## src/rtl/wb_unit.sv

```systemverilog
// Writeback unit: commits ALU/LINK results in one cycle, and holds one
// outstanding load in WAIT_MEM until its response arrives or it is flushed.
// Extracted load data is sign/zero-extended before the register-file write.
module wb_unit #(
    parameter int DATA_W = 32,
    parameter int REG_AW = 5,
    localparam int OFF_W = $clog2(DATA_W / 8)
) (
    input  logic              clk,
    input  logic              rst,
    input  logic              m_valid,
    output logic              m_ready,
    input  logic [1:0]        m_wb_sel,
    input  logic              m_write_reg,
    input  logic [REG_AW-1:0] m_dest,
    input  logic [DATA_W-1:0] m_alu_result,
    input  logic [DATA_W-1:0] m_link,
    input  logic [1:0]        m_ld_size,
    input  logic              m_ld_signed,
    input  logic [OFF_W-1:0]  m_byte_off,
    input  logic              mem_rsp_valid,
    input  logic [DATA_W-1:0] mem_rsp_data,
    input  logic              flush,
    output logic              rf_we,
    output logic [REG_AW-1:0] rf_waddr,
    output logic [DATA_W-1:0] rf_wdata,
    output logic              busy
);

    typedef enum logic {IDLE, WAIT_MEM} state_t;

    // Everything needed to finish a load once the data comes back
    typedef struct packed {
        logic [REG_AW-1:0] dest;
        logic              write_reg;
        logic [1:0]        size;
        logic              sgn;
        logic [OFF_W-1:0]  off;
    } ld_ctx_t;

    state_t            state_q, state_d;
    ld_ctx_t           ctx_q, ctx_d;
    logic              rf_we_q, rf_we_d;
    logic [REG_AW-1:0] rf_waddr_q, rf_waddr_d;
    logic [DATA_W-1:0] rf_wdata_q, rf_wdata_d;

    logic [7:0]        ld_byte;
    logic [15:0]       ld_half;
    logic [DATA_W-1:0] ld_data;

    assign m_ready  = (state_q == IDLE);
    assign busy     = (state_q == WAIT_MEM);
    assign rf_we    = rf_we_q;
    assign rf_waddr = rf_waddr_q;
    assign rf_wdata = rf_wdata_q;

    // Select the addressed lane and extend it; halfword ignores offset bit 0
    always_comb begin
        ld_byte = '0;
        ld_half = '0;
        for (int i = 0; i < DATA_W / 8; i++)
            if (ctx_q.off == OFF_W'(i)) ld_byte = mem_rsp_data[i*8 +: 8];
        for (int i = 0; i < DATA_W / 16; i++)
            if (ctx_q.off[OFF_W-1:1] == (OFF_W-1)'(i)) ld_half = mem_rsp_data[i*16 +: 16];
        case (ctx_q.size)
            2'b00:   ld_data = {{(DATA_W-8){ctx_q.sgn & ld_byte[7]}}, ld_byte};
            2'b01:   ld_data = {{(DATA_W-16){ctx_q.sgn & ld_half[15]}}, ld_half};
            default: ld_data = mem_rsp_data;
        endcase
    end

    // Next state, load capture and the registered write strobe
    always_comb begin
        state_d    = state_q;
        ctx_d      = ctx_q;
        rf_we_d    = 1'b0;
        rf_waddr_d = rf_waddr_q;
        rf_wdata_d = rf_wdata_q;
        case (state_q)
            IDLE: begin
                // m_ready is high here, so m_valid alone means accept
                if (m_valid && !flush) begin
                    if (m_wb_sel == 2'b01) begin
                        ctx_d.dest      = m_dest;
                        ctx_d.write_reg = m_write_reg;
                        ctx_d.size      = m_ld_size;
                        ctx_d.sgn       = m_ld_signed;
                        ctx_d.off       = m_byte_off;
                        state_d         = WAIT_MEM;
                    end else if (m_write_reg && m_wb_sel != 2'b11 && m_dest != '0) begin
                        rf_we_d    = 1'b1;
                        rf_waddr_d = m_dest;
                        rf_wdata_d = (m_wb_sel == 2'b10) ? m_link : m_alu_result;
                    end
                end
            end
            WAIT_MEM: begin
                // Flush wins over a coincident response
                if (flush) begin
                    state_d = IDLE;
                end else if (mem_rsp_valid) begin
                    state_d = IDLE;
                    if (ctx_q.write_reg && ctx_q.dest != '0) begin
                        rf_we_d    = 1'b1;
                        rf_waddr_d = ctx_q.dest;
                        rf_wdata_d = ld_data;
                    end
                end
            end
            default: state_d = IDLE;
        endcase
    end

    // State and output registers, cleared asynchronously
    always_ff @(posedge clk or negedge rst) begin
        if (!rst) begin
            state_q    <= IDLE;
            ctx_q      <= '0;
            rf_we_q    <= 1'b0;
            rf_waddr_q <= '0;
            rf_wdata_q <= '0;
        end else begin
            state_q    <= state_d;
            ctx_q      <= ctx_d;
            rf_we_q    <= rf_we_d;
            rf_waddr_q <= rf_waddr_d;
            rf_wdata_q <= rf_wdata_d;
        end
    end

endmodule

```

## config.mk

```make
export PLATFORM = asap7
export DESIGN_NAME = wb_unit
export DESIGN_NICKNAME = d
export VERILOG_FILES = /design/src/rtl/wb_unit.sv
export SDC_FILE = /design/constraint.sdc
export NUM_CORES = 1
export LEC_CHECK = 0
export ABC_AREA = 0
export BUFFER_PORTS_ARGS = -buffer_cell BUFx4_ASAP7_75t_R
export CAP_MARGIN = 20
export CORE_MARGIN = 1
export CORE_UTILIZATION = 45
export CORNER = WC
export DETAILED_ROUTE_END_ITERATION = 8
export GPL_TIMING_DRIVEN = 0
export PLACE_DENSITY = 0.84
export RECOVER_POWER = 100
export SLEW_MARGIN = 15
export SYNTH_ARGS = -nofsm -noshare
export SYNTH_HDL_FRONTEND = slang
export SYNTH_SLANG_ARGS = --single-unit
```

## constraint.sdc

```tcl
# times in ps, capacitances in fF
create_clock -name clk -period 440 [get_ports clk]
set_clock_uncertainty 20 [all_clocks]
set_input_delay 22 -clock clk [delete_from_list [all_inputs] [get_ports clk]]
set_output_delay 22 -clock clk [all_outputs]
set_load 1 [all_outputs]
```

== After elaboration in Yosys (flattened, before gate mapping) ==
Cells that the tools add are included.

* Flip-flop bits (word level): 50
* Bits of input ports: 114
* Output and inout port bits: 40
* Word-level logic and storage cells: 69

* Equal/unequal tests: 13
* Multiplexer cells: 33
* Bitwise gates (word level): 3
* Reduce and logical (&&, ||, !) cells: 11

{| class="wikitable"
|+ Operator list
! kind !! count
|-
| $mux W32 || 7
|-
| $pmux W32 S2 || 2
|-
| $mux W8 || 4
|-
| $mux W5 || 6
|-
| $mux W16 || 1
|-
| $mux W1 || 10
|-
| $pmux W5 S2 || 1
|-
| $reduce_bool A5 Y1 || 2
|-
| $ne A2 B2 Y1 const B || 4
|-
| $eq A2 B1 Y1 const B || 3
|-
| $eq A2 B2 Y1 const B || 3
|-
| $ne A2 B1 Y1 const B || 3
|-
| $reduce_and A6 Y1 || 1
|-
| $logic_and A1 B1 Y1 || 4
|-
| $logic_not A2 Y1 || 2
|-
| $pmux W1 S2 || 2
|-
| $reduce_and A3 Y1 || 1
|-
| $and A1 B1 Y1 || 2
|-
| $logic_not A1 Y1 || 1
|-
| $not A1 Y1 || 1
|}

== Logic depth before layout (Yosys ltp) ==
Gate-level depths: netlist (run 1).

* Depth after elaboration: 11
* Depth in mapped cells: 8
* Depth with buffers taken out: 6

== Worst setup path before layout (run 1) ==
OpenSTA, ideal clock, no wires.

* Path kind: reg2reg
* From: reg state_q (netlist: busy)
* To: reg rf_wdata_q[23] (netlist: rf_wdata[23])
* Setup time: 38.8 ps
* Data arrival time: 376.7 ps
* Required time: 381.2 ps
* Path slack: 4.5 ps
* Cell stages (with the launch flop): 8
* Path buffers: 3
* Clock period less this slack: 435.5 ps
* Cells stage by stage: DFFASRHQNx1 BUFx2 OR5x1 OA21x2 BUFx6f BUFx4f AO21x1 OAI22x1

* Cells in the longest elaborated chain, start to end: 3
* Elaborated cells on any way between the ends: 9
* Those cells by class: eq/ne: 6; mux: 1; bitwise: 1; reduce/logical: 1

{| class="wikitable"
|+ RTL lines
! what !! line !! source
|-
| start, declared || 41 || <nowiki>state_t state_q, state_d;</nowiki>
|-
| start signal, assigned || 123 || <nowiki>state_q <= state_d;</nowiki>
|-
| $not A1 Y1 (no line) || -- ||
|-
| $ne A2 B1 Y1 (no line) or $ne A2 B2 Y1 (tied branches) || -- ||
|-
| $reduce_and A6 Y1 (no line) || -- ||
|-
| end signal, assigned || 127 || <nowiki>rf_wdata_q <= rf_wdata_d;</nowiki>
|-
| end, declared || 45 || <nowiki>logic [DATA_W-1:0] rf_wdata_q, rf_wdata_d;</nowiki>
|}

Parallel ways exist; a longest one is shown, timed or not.
A chain may end at the register's enable or synchronous reset.

== Worst setup path after layout (run 1) ==
* From: reg ctx_q[1] (netlist name)
* To: reg rf_wdata_q[9] (netlist: rf_wdata[9])

* Cells in the longest elaborated chain, start to end: 11
* Elaborated cells on any way between the ends: 15
* Those cells by class: eq/ne: 3; mux: 10; bitwise: 1; reduce/logical: 1

{| class="wikitable"
|+ RTL lines
! what !! line !! source
|-
| start, declared || 42 || <nowiki>ld_ctx_t ctx_q, ctx_d;</nowiki>
|-
| start signal, assigned || 124 || <nowiki>ctx_q <= ctx_d;</nowiki>
|-
| $logic_not A2 Y1 || 62 || <nowiki>if (ctx_q.off == OFF_W'(i)) ld_byte = mem_rsp_data[i*8 +: 8];</nowiki>
|-
| $mux W8 (4 in a row) || 62 ||
|-
| $and A1 B1 Y1 || 66 || <nowiki>2'b00: ld_data = {{(DATA_W-8){ctx_q.sgn & ld_byte[7]}}, ld_byte};</nowiki>
|-
| $pmux W32 S2 (*) || 65 || <nowiki>case (ctx_q.size)</nowiki>
|-
| $mux W32 (*) || 103 || <nowiki>if (ctx_q.write_reg && ctx_q.dest != '0) begin</nowiki>
|-
| $mux W32 (*) || 101 || <nowiki>end else if (mem_rsp_valid) begin</nowiki>
|-
| $mux W32 (*) || 99 || <nowiki>if (flush) begin</nowiki>
|-
| $pmux W32 S2 (*) || 79 || <nowiki>case (state_q)</nowiki>
|}

Every way passes the cells marked *; elsewhere a longest branch is shown, timed or not. The select of a mux whose other input is x is not followed.

==> impl_summary.log, run 1 <==
INFO  metric run_status = complete, but fails checks
INFO  metric violations = slew limit
INFO  metric worst_r2r_path_depth = 6
INFO  metric clk_transition_reported_paths = about 44 ps
INFO  metric die_area = 172.2 um2
INFO  metric floorplan.rows = 40
INFO  metric remaining_drc_errors = 0
INFO  metric worst_slew_margin_rel = -0.04105
INFO  metric power.combinational.fraction = 0.506
INFO  metric synth_seq_cells = 50
INFO  metric register_area = 18.95 um2
INFO  metric clock_sinks = 50
INFO  metric switching_share = 0.3356
INFO  metric hp-start = m_alu_result[28]
INFO  metric grt_pass1_vias = 5568
INFO  metric initial_core_util = 0.4656
INFO  metric drv.max_cap_violation_count = 0
INFO  metric finalSetupViolations = 0
INFO  metric synthDistinctLibCells = 26
INFO  metric syn-cell-area = 55.67 um2
INFO  metric detail_route.wl_per_cell = about 2.1 um
INFO  metric area_growth_synth_to_finish = 50.97%
INFO  metric worst-endpoint-arrival = 474 ps
INFO  metric p_sw = 142.1 uW
INFO  metric worst_hold_path.endpoint = rf_wdata[28]
INFO  metric clock_latency = 86 ps
INFO  metric leakagePower = ~990 nW
INFO  metric num_vias = ~5600
INFO  metric vias_per_cell = 6.838
INFO  metric grt_first_pass_wirelength = 2691 um
INFO  metric period_share = 0.9985
INFO  metric multi_input_comb_area = 31.43 um2
INFO  metric antennaDiodeCount = 0
INFO  metric post_detailed_routing_wire_length = roughly 1700 um
INFO  metric io_pins = 154
INFO  metric grt_start_max_net_pins = 51
INFO  metric synth.avg_cell_area = 0.1248 um2
INFO  metric share_of_total_power_in_the_clock_network = 0.142
INFO  metric drt_pass1_iterations = 4
INFO  metric tritoncts_clock_tree = done
INFO  metric syn-instance-count = 446
INFO  metric worstPathCellList = BUFx6f -> BUFx6f -> OAI21x1 -> AOI211x1 -> OA211x2 -> OAI22x1
INFO  metric dp_hpwl = around 1300 um
INFO  metric worst-path-max-fanout = 10
INFO  metric worst_path_largest_cell_delay = 107 ps
INFO  metric core_region_area = approximately 120 um2
INFO  metric utilization = 0.7029
INFO  metric synth-async-reset-ratio = 1.000
INFO  metric cp_data_required_time = 474 ps
INFO  metric timing.critical_path.mode_cell = BUFx6f
INFO  metric worst_slew_pin_slew = ~330 ps
INFO  metric unrepaired_setup_endpoints_after_global_routing = true
INFO  metric cts-root-buf = BUFx4
INFO  metric max-vdd-ir-drop = 0.002930 V
INFO  metric internal_power_of_the_cells = 280.3 uW
INFO  metric rr_startpoint = ctx_q[1]
INFO  metric ctsHtreeMaxLevel = 2
INFO  metric ys_dominant_reg_cell = DFFASRHQNx1
INFO  metric place_inst = 727
INFO  metric hold_viol = 0
INFO  metric hold_path_depth = 5
INFO  metric minimum_clock_period = 439.4 ps
INFO  metric max_frequency = 2.276 GHz
INFO  metric fin_tns_setup = 0 ps
INFO  metric holdCritPathClass = in -> reg
INFO  metric hold-worst-slack = 3.812 ps
INFO  metric floorplan.die.height = 13.12 um
INFO  metric drt_first_iter_violations = 91
INFO  metric r2r_setup_slack = approximately 0.64 ps
INFO  metric nets = 858
INFO  metric drt.antenna.violating_nets = 0
INFO  metric setup.worst_path.end_class = register
INFO  metric setup.worst_path.class = reg -> reg
INFO  metric tritoncts.num_buffers = 5
INFO  metric total_power = 423.4 uW
INFO  metric yosysSeqAreaShare = 0.3405
INFO  metric fill_cells = roughly 590
INFO  metric yosysWarnings = 1
INFO  metric gp_routability_congestion = 0.6045
INFO  metric final_max_slew_viol_count = 51
INFO  metric crit_slowest_cell = DFFASRHQNx1
INFO  metric power.share.sequential = 0.353
INFO  metric layout.cells.most_common_list = BUFx4 (157), BUFx2 (103), DFFASRHQNx1 (50), TIEHIx1 (50)
INFO  metric portBuffers = 152
INFO  metric layout_commonest_cell = BUFx4
INFO  metric floorplan.die.width = approximately 13 um
INFO  metric power_density = 5038 mW/mm2
INFO  metric track_usage = 0.1178
INFO  metric drive_above_1_share = 0.5020
INFO  metric crit_path_start_kind = register
INFO  metric worstReg2RegEnd = rf_wdata[9]
INFO  metric cts_buffer_depth = 2
INFO  metric grt_overflow_total = 0
INFO  metric final_cell_count_no_fill = 825
## power by group through the flow
stage / Clock (mW) / Sequential [mW] / Combinational [mW]
final: 0.0601 / 0.149 / 0.214
after global routing: 0.0638 / 0.151 / 0.223
after CTS: 0.0607 / 0.149 / 0.210
after detailed placement: 0 / 0.154 / 0.191
after global placement: 0 / 0.153 / 0.188
after floorplan: 0 / 0.151 / 0.113
## kinds of logic after synthesis
logic type,synth area share
compound gates,0.3164
buf+inv,0.09717
flops,0.3405
other cells,0.0007858
simple gates,0.2452
## metrics by stage
step / instance area, um2 / setup WS (ps)
after global routing: 84.04 / -5.431
after floorplan: 57.81 / 4.482
after detailed placement: 75.66 / -24.24
final: 84.04 / 0.6392
after global placement: 75.66 / -19.23
after CTS: 83.27 / 1.330
## flip-flops by register name, summed over array words and instances, names as in the netlist
signal    flops
rf_wdata     32
ctx_q        11
rf_waddr      5
busy          1
rf_we         1
## routing by layer
| layer | track usage | wire length, um | up-vias |
|---|---|---|---|
| M1 | - | - | 2109 |
| M2 | 0.2475 | 533 | 2883 |
| M3 | 0.2418 | 834 | 530 |
| M4 | 0.03164 | 216 | 117 |
| M5 | 0.05405 | 116 | 2 |
| M6 | 0 | 0 | 0 |
| M7 | 0 | 0 | - |
## worst max path at each step
stage,start,end,slack (ps),cells past startpoint
after floorplan,busy,rf_wdata[23],4,7
after global placement,ctx_q[1],rf_wdata[28],-19,7
after detailed placement,ctx_q[1],rf_wdata[30],-24,7
final,ctx_q[1],rf_wdata[9],0.6,6
after CTS,ctx_q[1],rf_wdata[15],1,6
after global routing,busy,rf_wdata[15],-5,8
## worst max-delay path, delay by kind of cell, from the launching register on
kind	cells	cell delay, ps
AO/OA/AOI/OAI	4	209
flip-flops	1	107
buffers and inverters	2	72
## cells in the mapped netlist (2+ instances only)
cell         count  share of area
BUFx2           21          0.028
OA33x2           8          0.021
OR3x1           27          0.042
AO21x1          48          0.075
AND4x1          16          0.029
NAND2x1         43          0.068
OR4x1            4         0.0073
OAI22x1         24          0.063
OA211x2         15          0.031
DFFASRHQNx1     50           0.34
BUFx3            8          0.013
AND3x1          17          0.027
OA21x2          20          0.037
AOI21x1         15          0.031
OAI21x1         25          0.052
INVx1           49          0.039
BUFx6f           5          0.013
AND2x2          41          0.064
BUFx4f           2         0.0042
NOR2x1           2         0.0031
## layout make-up
type / instances / share of cell area
Multi-Input combinational cell: 309 / 0.3740
Timing Repair Buffer: 242 / 0.2642
Sequential cell: 50 / 0.2255
Buffer: 36 / 0.04528
Tap cell: 80 / 0.02776
Inverter: 50 / 0.02654
Tie cell: 50 / 0.02602
Clock buffer: 7 / 0.009368
Clock inverter: 1 / 0.001214
## timing repair
action,in CTS,in global routing
hold buffers,73,0
hold endpoints to repair,91,0
setup endpoints to repair,30,35
pin swaps,9,10
gates cloned,0,1
setup buffers,14,2
Note: power is estimated with default switching activity, not from simulation.
==> inputs of run 2 (changes only) <==
- CORE_ASPECT_RATIO: not set -> 0.6
- CTS_BUF_LIST: not set -> BUFx4_ASAP7_75t_R BUFx8_ASAP7_75t_R BUFx16f_ASAP7_75t_R
==> impl_summary.log, run 2 (synthesis results as in run 1) <==
INFO  metric drive_above_1_share = 0.5040
INFO  metric crit_path_start_kind = register
INFO  metric violations = slew limit, setup timing
INFO  metric leakagePower = 994.2 nW
INFO  metric drt_pass1_iterations = 4
INFO  metric area_growth_synth_to_finish = 50.42%
INFO  metric worst-path-max-fanout = 10
INFO  metric setup.worst_path.end_class = register
INFO  metric power_density = ~5000 mW/mm2
INFO  metric nets = 863
INFO  metric period_share = 1.008
INFO  metric holdCritPathClass = in -> reg
INFO  metric worst_r2r_path_depth = 7
INFO  metric hp-start = mem_rsp_data[22]
INFO  metric track_usage = 0.1219
INFO  metric floorplan.rows = 31
INFO  metric grt_first_pass_wirelength = 2684 um
INFO  metric tritoncts.num_buffers = 5
INFO  metric gp_routability_congestion = approximately 0.58
INFO  metric flip_flop_count_of_the_largest_register_all_copies_and_words_added = 32
INFO  metric detail_route.wl_per_cell = around 2.2 um
INFO  metric grt_overflow_total = 0
INFO  metric wl_m3 = approximately 780 um
INFO  metric cts_buffer_depth = 2
INFO  metric drt.antenna.violating_nets = 0
INFO  metric worst-path-buf-inv = 2
INFO  metric final_max_slew_viol_count = 51
INFO  metric detailroute.wirelength.m4 = 262 um
INFO  metric clk_transition_reported_paths = 45 ps
INFO  metric hold_path_depth = 4
INFO  metric layout.cells.most_common_list = BUFx4 (157), BUFx2 (108), DFFASRHQNx1 (50), TIEHIx1 (50)
INFO  metric remaining_drc_errors = 0
INFO  metric worst_path_largest_cell_delay = 103 ps
INFO  metric setup.worst_path.class = reg -> reg
INFO  metric unrepaired_setup_endpoints_after_global_routing = true
INFO  metric minimum_clock_period = 443.4 ps
INFO  metric kind_of_cell_with_the_highest_combined_delay_on_the_critical_path = simple AND/OR/NAND/NOR gates
INFO  metric dp_hpwl = 1339 um
INFO  metric finalWorstSetupSlack = -3.396 ps
INFO  metric tritoncts_clock_tree = done
INFO  metric grt_pass1_vias = between 5000 and 6000
INFO  metric worst_slew_margin_rel = -0.07931
INFO  metric max_frequency = 2.255 GHz
INFO  metric layout_commonest_cell = BUFx4
INFO  metric cts-root-buf = BUFx4
INFO  metric drv.max_cap_violation_count = 0
INFO  metric worst_hold_path.endpoint = rf_wdata[22]
INFO  metric io_pins = ~150
INFO  metric rr_startpoint = ctx_q[8]
INFO  metric clock_sinks = 50
INFO  metric register_area = 18.95 um2
INFO  metric clock_latency = 88 ps
INFO  metric pre_cts_ws = -31.58 ps
INFO  metric floorplan.die.width = 16.36 um
INFO  metric core_region_area = 119.8 um2
INFO  metric drt_first_iter_violations = about 140
INFO  metric cp_data_required_time = between 400 and 500 ps
INFO  metric post_detailed_routing_wire_length = 1776 um
INFO  metric r2r_setup_slack = -3 ps
INFO  metric run_status = complete, but fails checks
INFO  metric fin_tns_setup = -24.75 ps
INFO  metric hold_viol = 0
INFO  metric ctsHtreeMaxLevel = 2
INFO  metric die_area = 173.6 um2
INFO  metric initial_core_util = 0.4648
INFO  metric max-vdd-ir-drop = 0.001946 V
INFO  metric fill_cells = slightly above 600
INFO  metric finalSetupViolations = 14
INFO  metric grt_start_max_net_pins = slightly above 50
INFO  metric wl_m2 = 636 um
INFO  metric worstReg2RegEnd = rf_wdata[14]
INFO  metric crit_slowest_cell = DFFASRHQNx1
INFO  metric layout.cell_area.non_filler = ~84 um2
INFO  metric worst_slew_pin_slew = 345.4 ps
INFO  metric antennaDiodeCount = 0
INFO  metric worst-endpoint-arrival = 479 ps
INFO  metric floorplan.die.height = roughly 11 um
INFO  metric vias_per_cell = 7.044
INFO  metric num_vias = 5720
INFO  metric portBuffers = 152
INFO  metric multi_input_comb_area = ~31 um2
INFO  metric postPlaceCellArea = approximately 75 um2
INFO  metric worstPathCellList = AND5x1 -> OR5x1 -> OA21x2 -> BUFx6f -> BUFx12f -> AO21x1 -> OAI22x1
==> run 2: worst max path at each step <==
stage                   start      endpoint  cells after the start  slack (ps)
finish               ctx_q[8]  rf_wdata[14]                      7          -3
detailed placement   ctx_q[1]   rf_wdata[9]                      6         -32
floorplan                busy  rf_wdata[23]                      7           4
global placement     ctx_q[3]  rf_wdata[29]                      6         -18
global route         ctx_q[8]  rf_wdata[21]                      7         -10
CTS                 ctx_q[10]  rf_wdata[21]                      7           1
==> run 2: layer usage <==
metal	up-vias	share of wire	track usage
M2	2958	0.36	0.2851
M5	4	0.051	0.03935
M7	-	0	0
M4	97	0.15	0.04216
M3	542	0.44	0.2303
M6	0	0.0017	0
M1	2119	-	-
==> run 2: final cells by class <==
class                      instances  area share
multi-input combinational        309      0.3740
inverter                          50     0.02664
tap                               62     0.02159
buffer                            36     0.04579
tie                               50     0.02612
timing repair buffer             247      0.2704
sequential                        50      0.2264
clock inverter                     3    0.002960
clock buffer                       5    0.006094
==> run 2: worst reg2reg max path, stage delays in order (launching register included) <==
cell and delay, ps:
DFFASRHQNx1 103, AND5x1 49, OR5x1 72, OA21x2 35, BUFx6f 38, BUFx12f 34
AO21x1 35, OAI22x1 24
==> run 2: timing repair <==
item	in CTS	in global routing
gates cloned	0	1
hold buffers	73	0
pin swaps	8	22
endpoints found under the setup margin	29	25
setup buffers	14	7
hold endpoints to repair	91	0
==> run 2: report_power, final <==
part / switching, mW / total (mW) / internal, mW / leakage [nW]
combinational: 0.0908 / 0.217 / 0.125 / 859
clock: 0.0369 / 0.0558 / 0.0189 / 12.1
sequential: 0.0189 / 0.149 / 0.130 / 123
total: 0.147 / 0.422 / 0.275 / 994
==> run 2: through the flow <==
step                        util  std cells  hold WS, ps  power (mW)
after floorplan                -        495       -26.25      0.2640
after global placement    0.6273        709        48.11      0.3414
after detailed placement  0.6273        709        49.10      0.3448
after CTS                 0.6892        804        1.975      0.4144
after global routing      0.6991        812       0.1587      0.4362
final                     0.6991        812        2.033      0.4224
==> inputs of run 3 (changes only) <==
- PLACE_DENSITY: 0.84 -> 0.81
- clock period: 440 -> 470 ps (I/O delays scaled with it)
==> impl_summary.log, run 3 (synthesis results as in run 1) <==
INFO  metric clk_transition_reported_paths = 43 ps
INFO  metric area_growth_synth_to_finish = 46.67%
INFO  metric drive_above_1_share = 0.4898
INFO  metric grt_pass1_vias = 5138
INFO  metric ctsHtreeMaxLevel = 2
INFO  metric drt_first_iter_violations = 155
INFO  metric clock_latency = 85 ps
INFO  metric final_max_slew_viol_count = 51
INFO  metric worst-endpoint-arrival = just over 500 ps
INFO  metric floorplan.rows = 31
INFO  metric layout_commonest_cell = BUFx4
INFO  metric floorplan.die.width = around 16 um
INFO  metric drv.max_cap_violation_count = 0
INFO  metric io_pins = 154
INFO  metric cp_data_required_time = approximately 510 ps
INFO  metric run_status = complete, but fails checks
INFO  metric drt.antenna.violating_nets = 0
INFO  metric num_vias = between 5000 and 6000
INFO  metric antennaDiodeCount = 0
INFO  metric violations = hold timing, slew limit
INFO  metric pre_cts_ws = 4.180 ps
INFO  metric core_region_area = 119.8 um2
INFO  metric max-vdd-ir-drop = ~0.0018 V
INFO  metric portBuffers = 152
INFO  metric flip_flop_count_of_the_largest_register_all_copies_and_words_added = 32
INFO  metric dp_hpwl = 1353 um
INFO  metric period_share = 0.9885
INFO  metric cts_buffer_depth = 2
INFO  metric hold_viol = 1
INFO  metric finalWorstSetupSlack = 5.424 ps
INFO  metric minimum_clock_period = about 460 ps
INFO  metric setup.worst_path.class = reg -> reg
INFO  metric layout.cells.most_common_list = BUFx4 (157), BUFx2 (101), DFFASRHQNx1 (50), TIEHIx1 (50), INVx1 (49)
INFO  metric track_usage = 0.1179
INFO  metric leakagePower = 942.4 nW
INFO  metric vias_per_cell = 7.190
INFO  metric max_frequency = 2.153 GHz
INFO  metric gp_routability_congestion = 0.6005
INFO  metric worst_slew_pin_slew = around 360 ps
INFO  metric nets = 846
INFO  metric remaining_drc_errors = 0
INFO  metric tritoncts.num_buffers = 5
INFO  metric layout.cell_area.non_filler = 81.65 um2
INFO  metric finalSetupViolations = 0
INFO  metric crit_path_start_kind = register
INFO  metric grt_start_max_net_pins = 51
INFO  metric setup.worst_path.end_class = register
INFO  metric worst_slew_margin_rel = -0.1395
INFO  metric hold-worst-slack = -1.242 ps
INFO  metric grt_overflow_total = 0
INFO  metric postPlaceCellArea = 75.13 um2
INFO  metric clock_sinks = 50
INFO  metric holdCritPathClass = in -> reg
INFO  metric fin_tns_setup = 0 ps
INFO  metric post_detailed_routing_wire_length = about 1700 um
INFO  metric utilization = 0.6817
INFO  metric cts-root-buf = BUFx4
INFO  metric die_area = 173.6 um2
INFO  metric detail_route.wl_per_cell = 2.160 um
INFO  metric total_power = between 300 and 400 uW
INFO  metric floorplan.die.height = 10.62 um
INFO  metric grt_first_pass_wirelength = 2596 um
INFO  metric initial_core_util = 0.4648
INFO  metric drt_pass1_iterations = 4
INFO  metric power_density = ~4800 mW/mm2
INFO  metric tritoncts_clock_tree = done
INFO  metric r2r_setup_slack = between 5 and 6 ps
INFO  metric worst-path-max-fanout = 10
[run 3: changes by cell type in the layout (fill, tap and decap cells not counted), sizes merged]
| cell | delta |
|---|---|
| BUF | -16 |
| INV | -1 |
[run 3: area by class of cell]
| class | count | area [um2] |
|---|---|---|
| plain buffers | 36 | 3.193 |
| clock buffers | 6 | 0.6853 |
| clock inverters | 2 | 0.1458 |
| fillers | 613 | 38.13 |
| inverters | 50 | 2.216 |
| multi-input cells | 309 | 31.26 |
| flip-flops and latches | 50 | 18.95 |
| well taps | 62 | 1.808 |
| tie cells | 50 | 2.187 |
| repair buffers | 230 | 21.20 |
[run 3: per-stage QoR]
| stage | hold WS [ps] | std cells |
|---|---|---|
| 2_1_floorplan | -24.75 | 495 |
| 3_3_place_gp | 49.99 | 709 |
| 3_5_place_dp | 49.04 | 709 |
| 4_1_cts | 0.1834 | 788 |
| 5_1_grt | 0.9660 | 795 |
| 6_report | -1.242 | 795 |
[run 3: worst max-delay path: stages (launching register included)]
cell and delay [ps]:
DFFASRHQNx1 109, BUFx6f 45, INVx3 26, AOI21x1 25, OR4x1 88, BUFx2 61
AND4x1 41, OAI22x1 23
[run 3: worst paths after layout]
| path | startpoint | to | cells past startpoint |
|---|---|---|---|
| worst max-delay path | ctx_q[1] | rf_wdata[30] | 7 |
| worst min-delay path | mem_rsp_data[28] | rf_wdata[12] | 4 |
| worst max register to register | ctx_q[1] | rf_wdata[30] | 7 |
| worst min register to register | rf_wdata[26] | rf_wdata[26] | 1 |
| max in group asynchronous | rst | ctx_q[1] | 5 |
| min in group asynchronous | rst | rf_wdata[5] | 5 |
[run 3: metal layers]
| metal | track usage | vias to the layer above | wire, um |
|---|---|---|---|
| M6 | 0 | 0 | 0 |
| M7 | 0 | - | 0 |
| M1 | - | 2085 | - |
| M4 | 0.05105 | 81 | 276 |
| M5 | 0.02963 | 0 | 75 |
| M2 | 0.2767 | 2975 | 599 |
| M3 | 0.2201 | 575 | 765 |
[run 3: what timing repair did]
action | in CTS | in global routing
hold endpoints to repair | 91 | 9
endpoints found under the setup margin | 5 | 24
hold buffers | 70 | 1
pin swaps | 1 | 5
setup buffers | 1 | 6
[run 3: where the power goes]
| part | internal, mW | switching, mW |
|---|---|---|
| Clock | 0.0222 | 0.0326 |
| Sequential | 0.122 | 0.0186 |
| Combinational | 0.110 | 0.0815 |
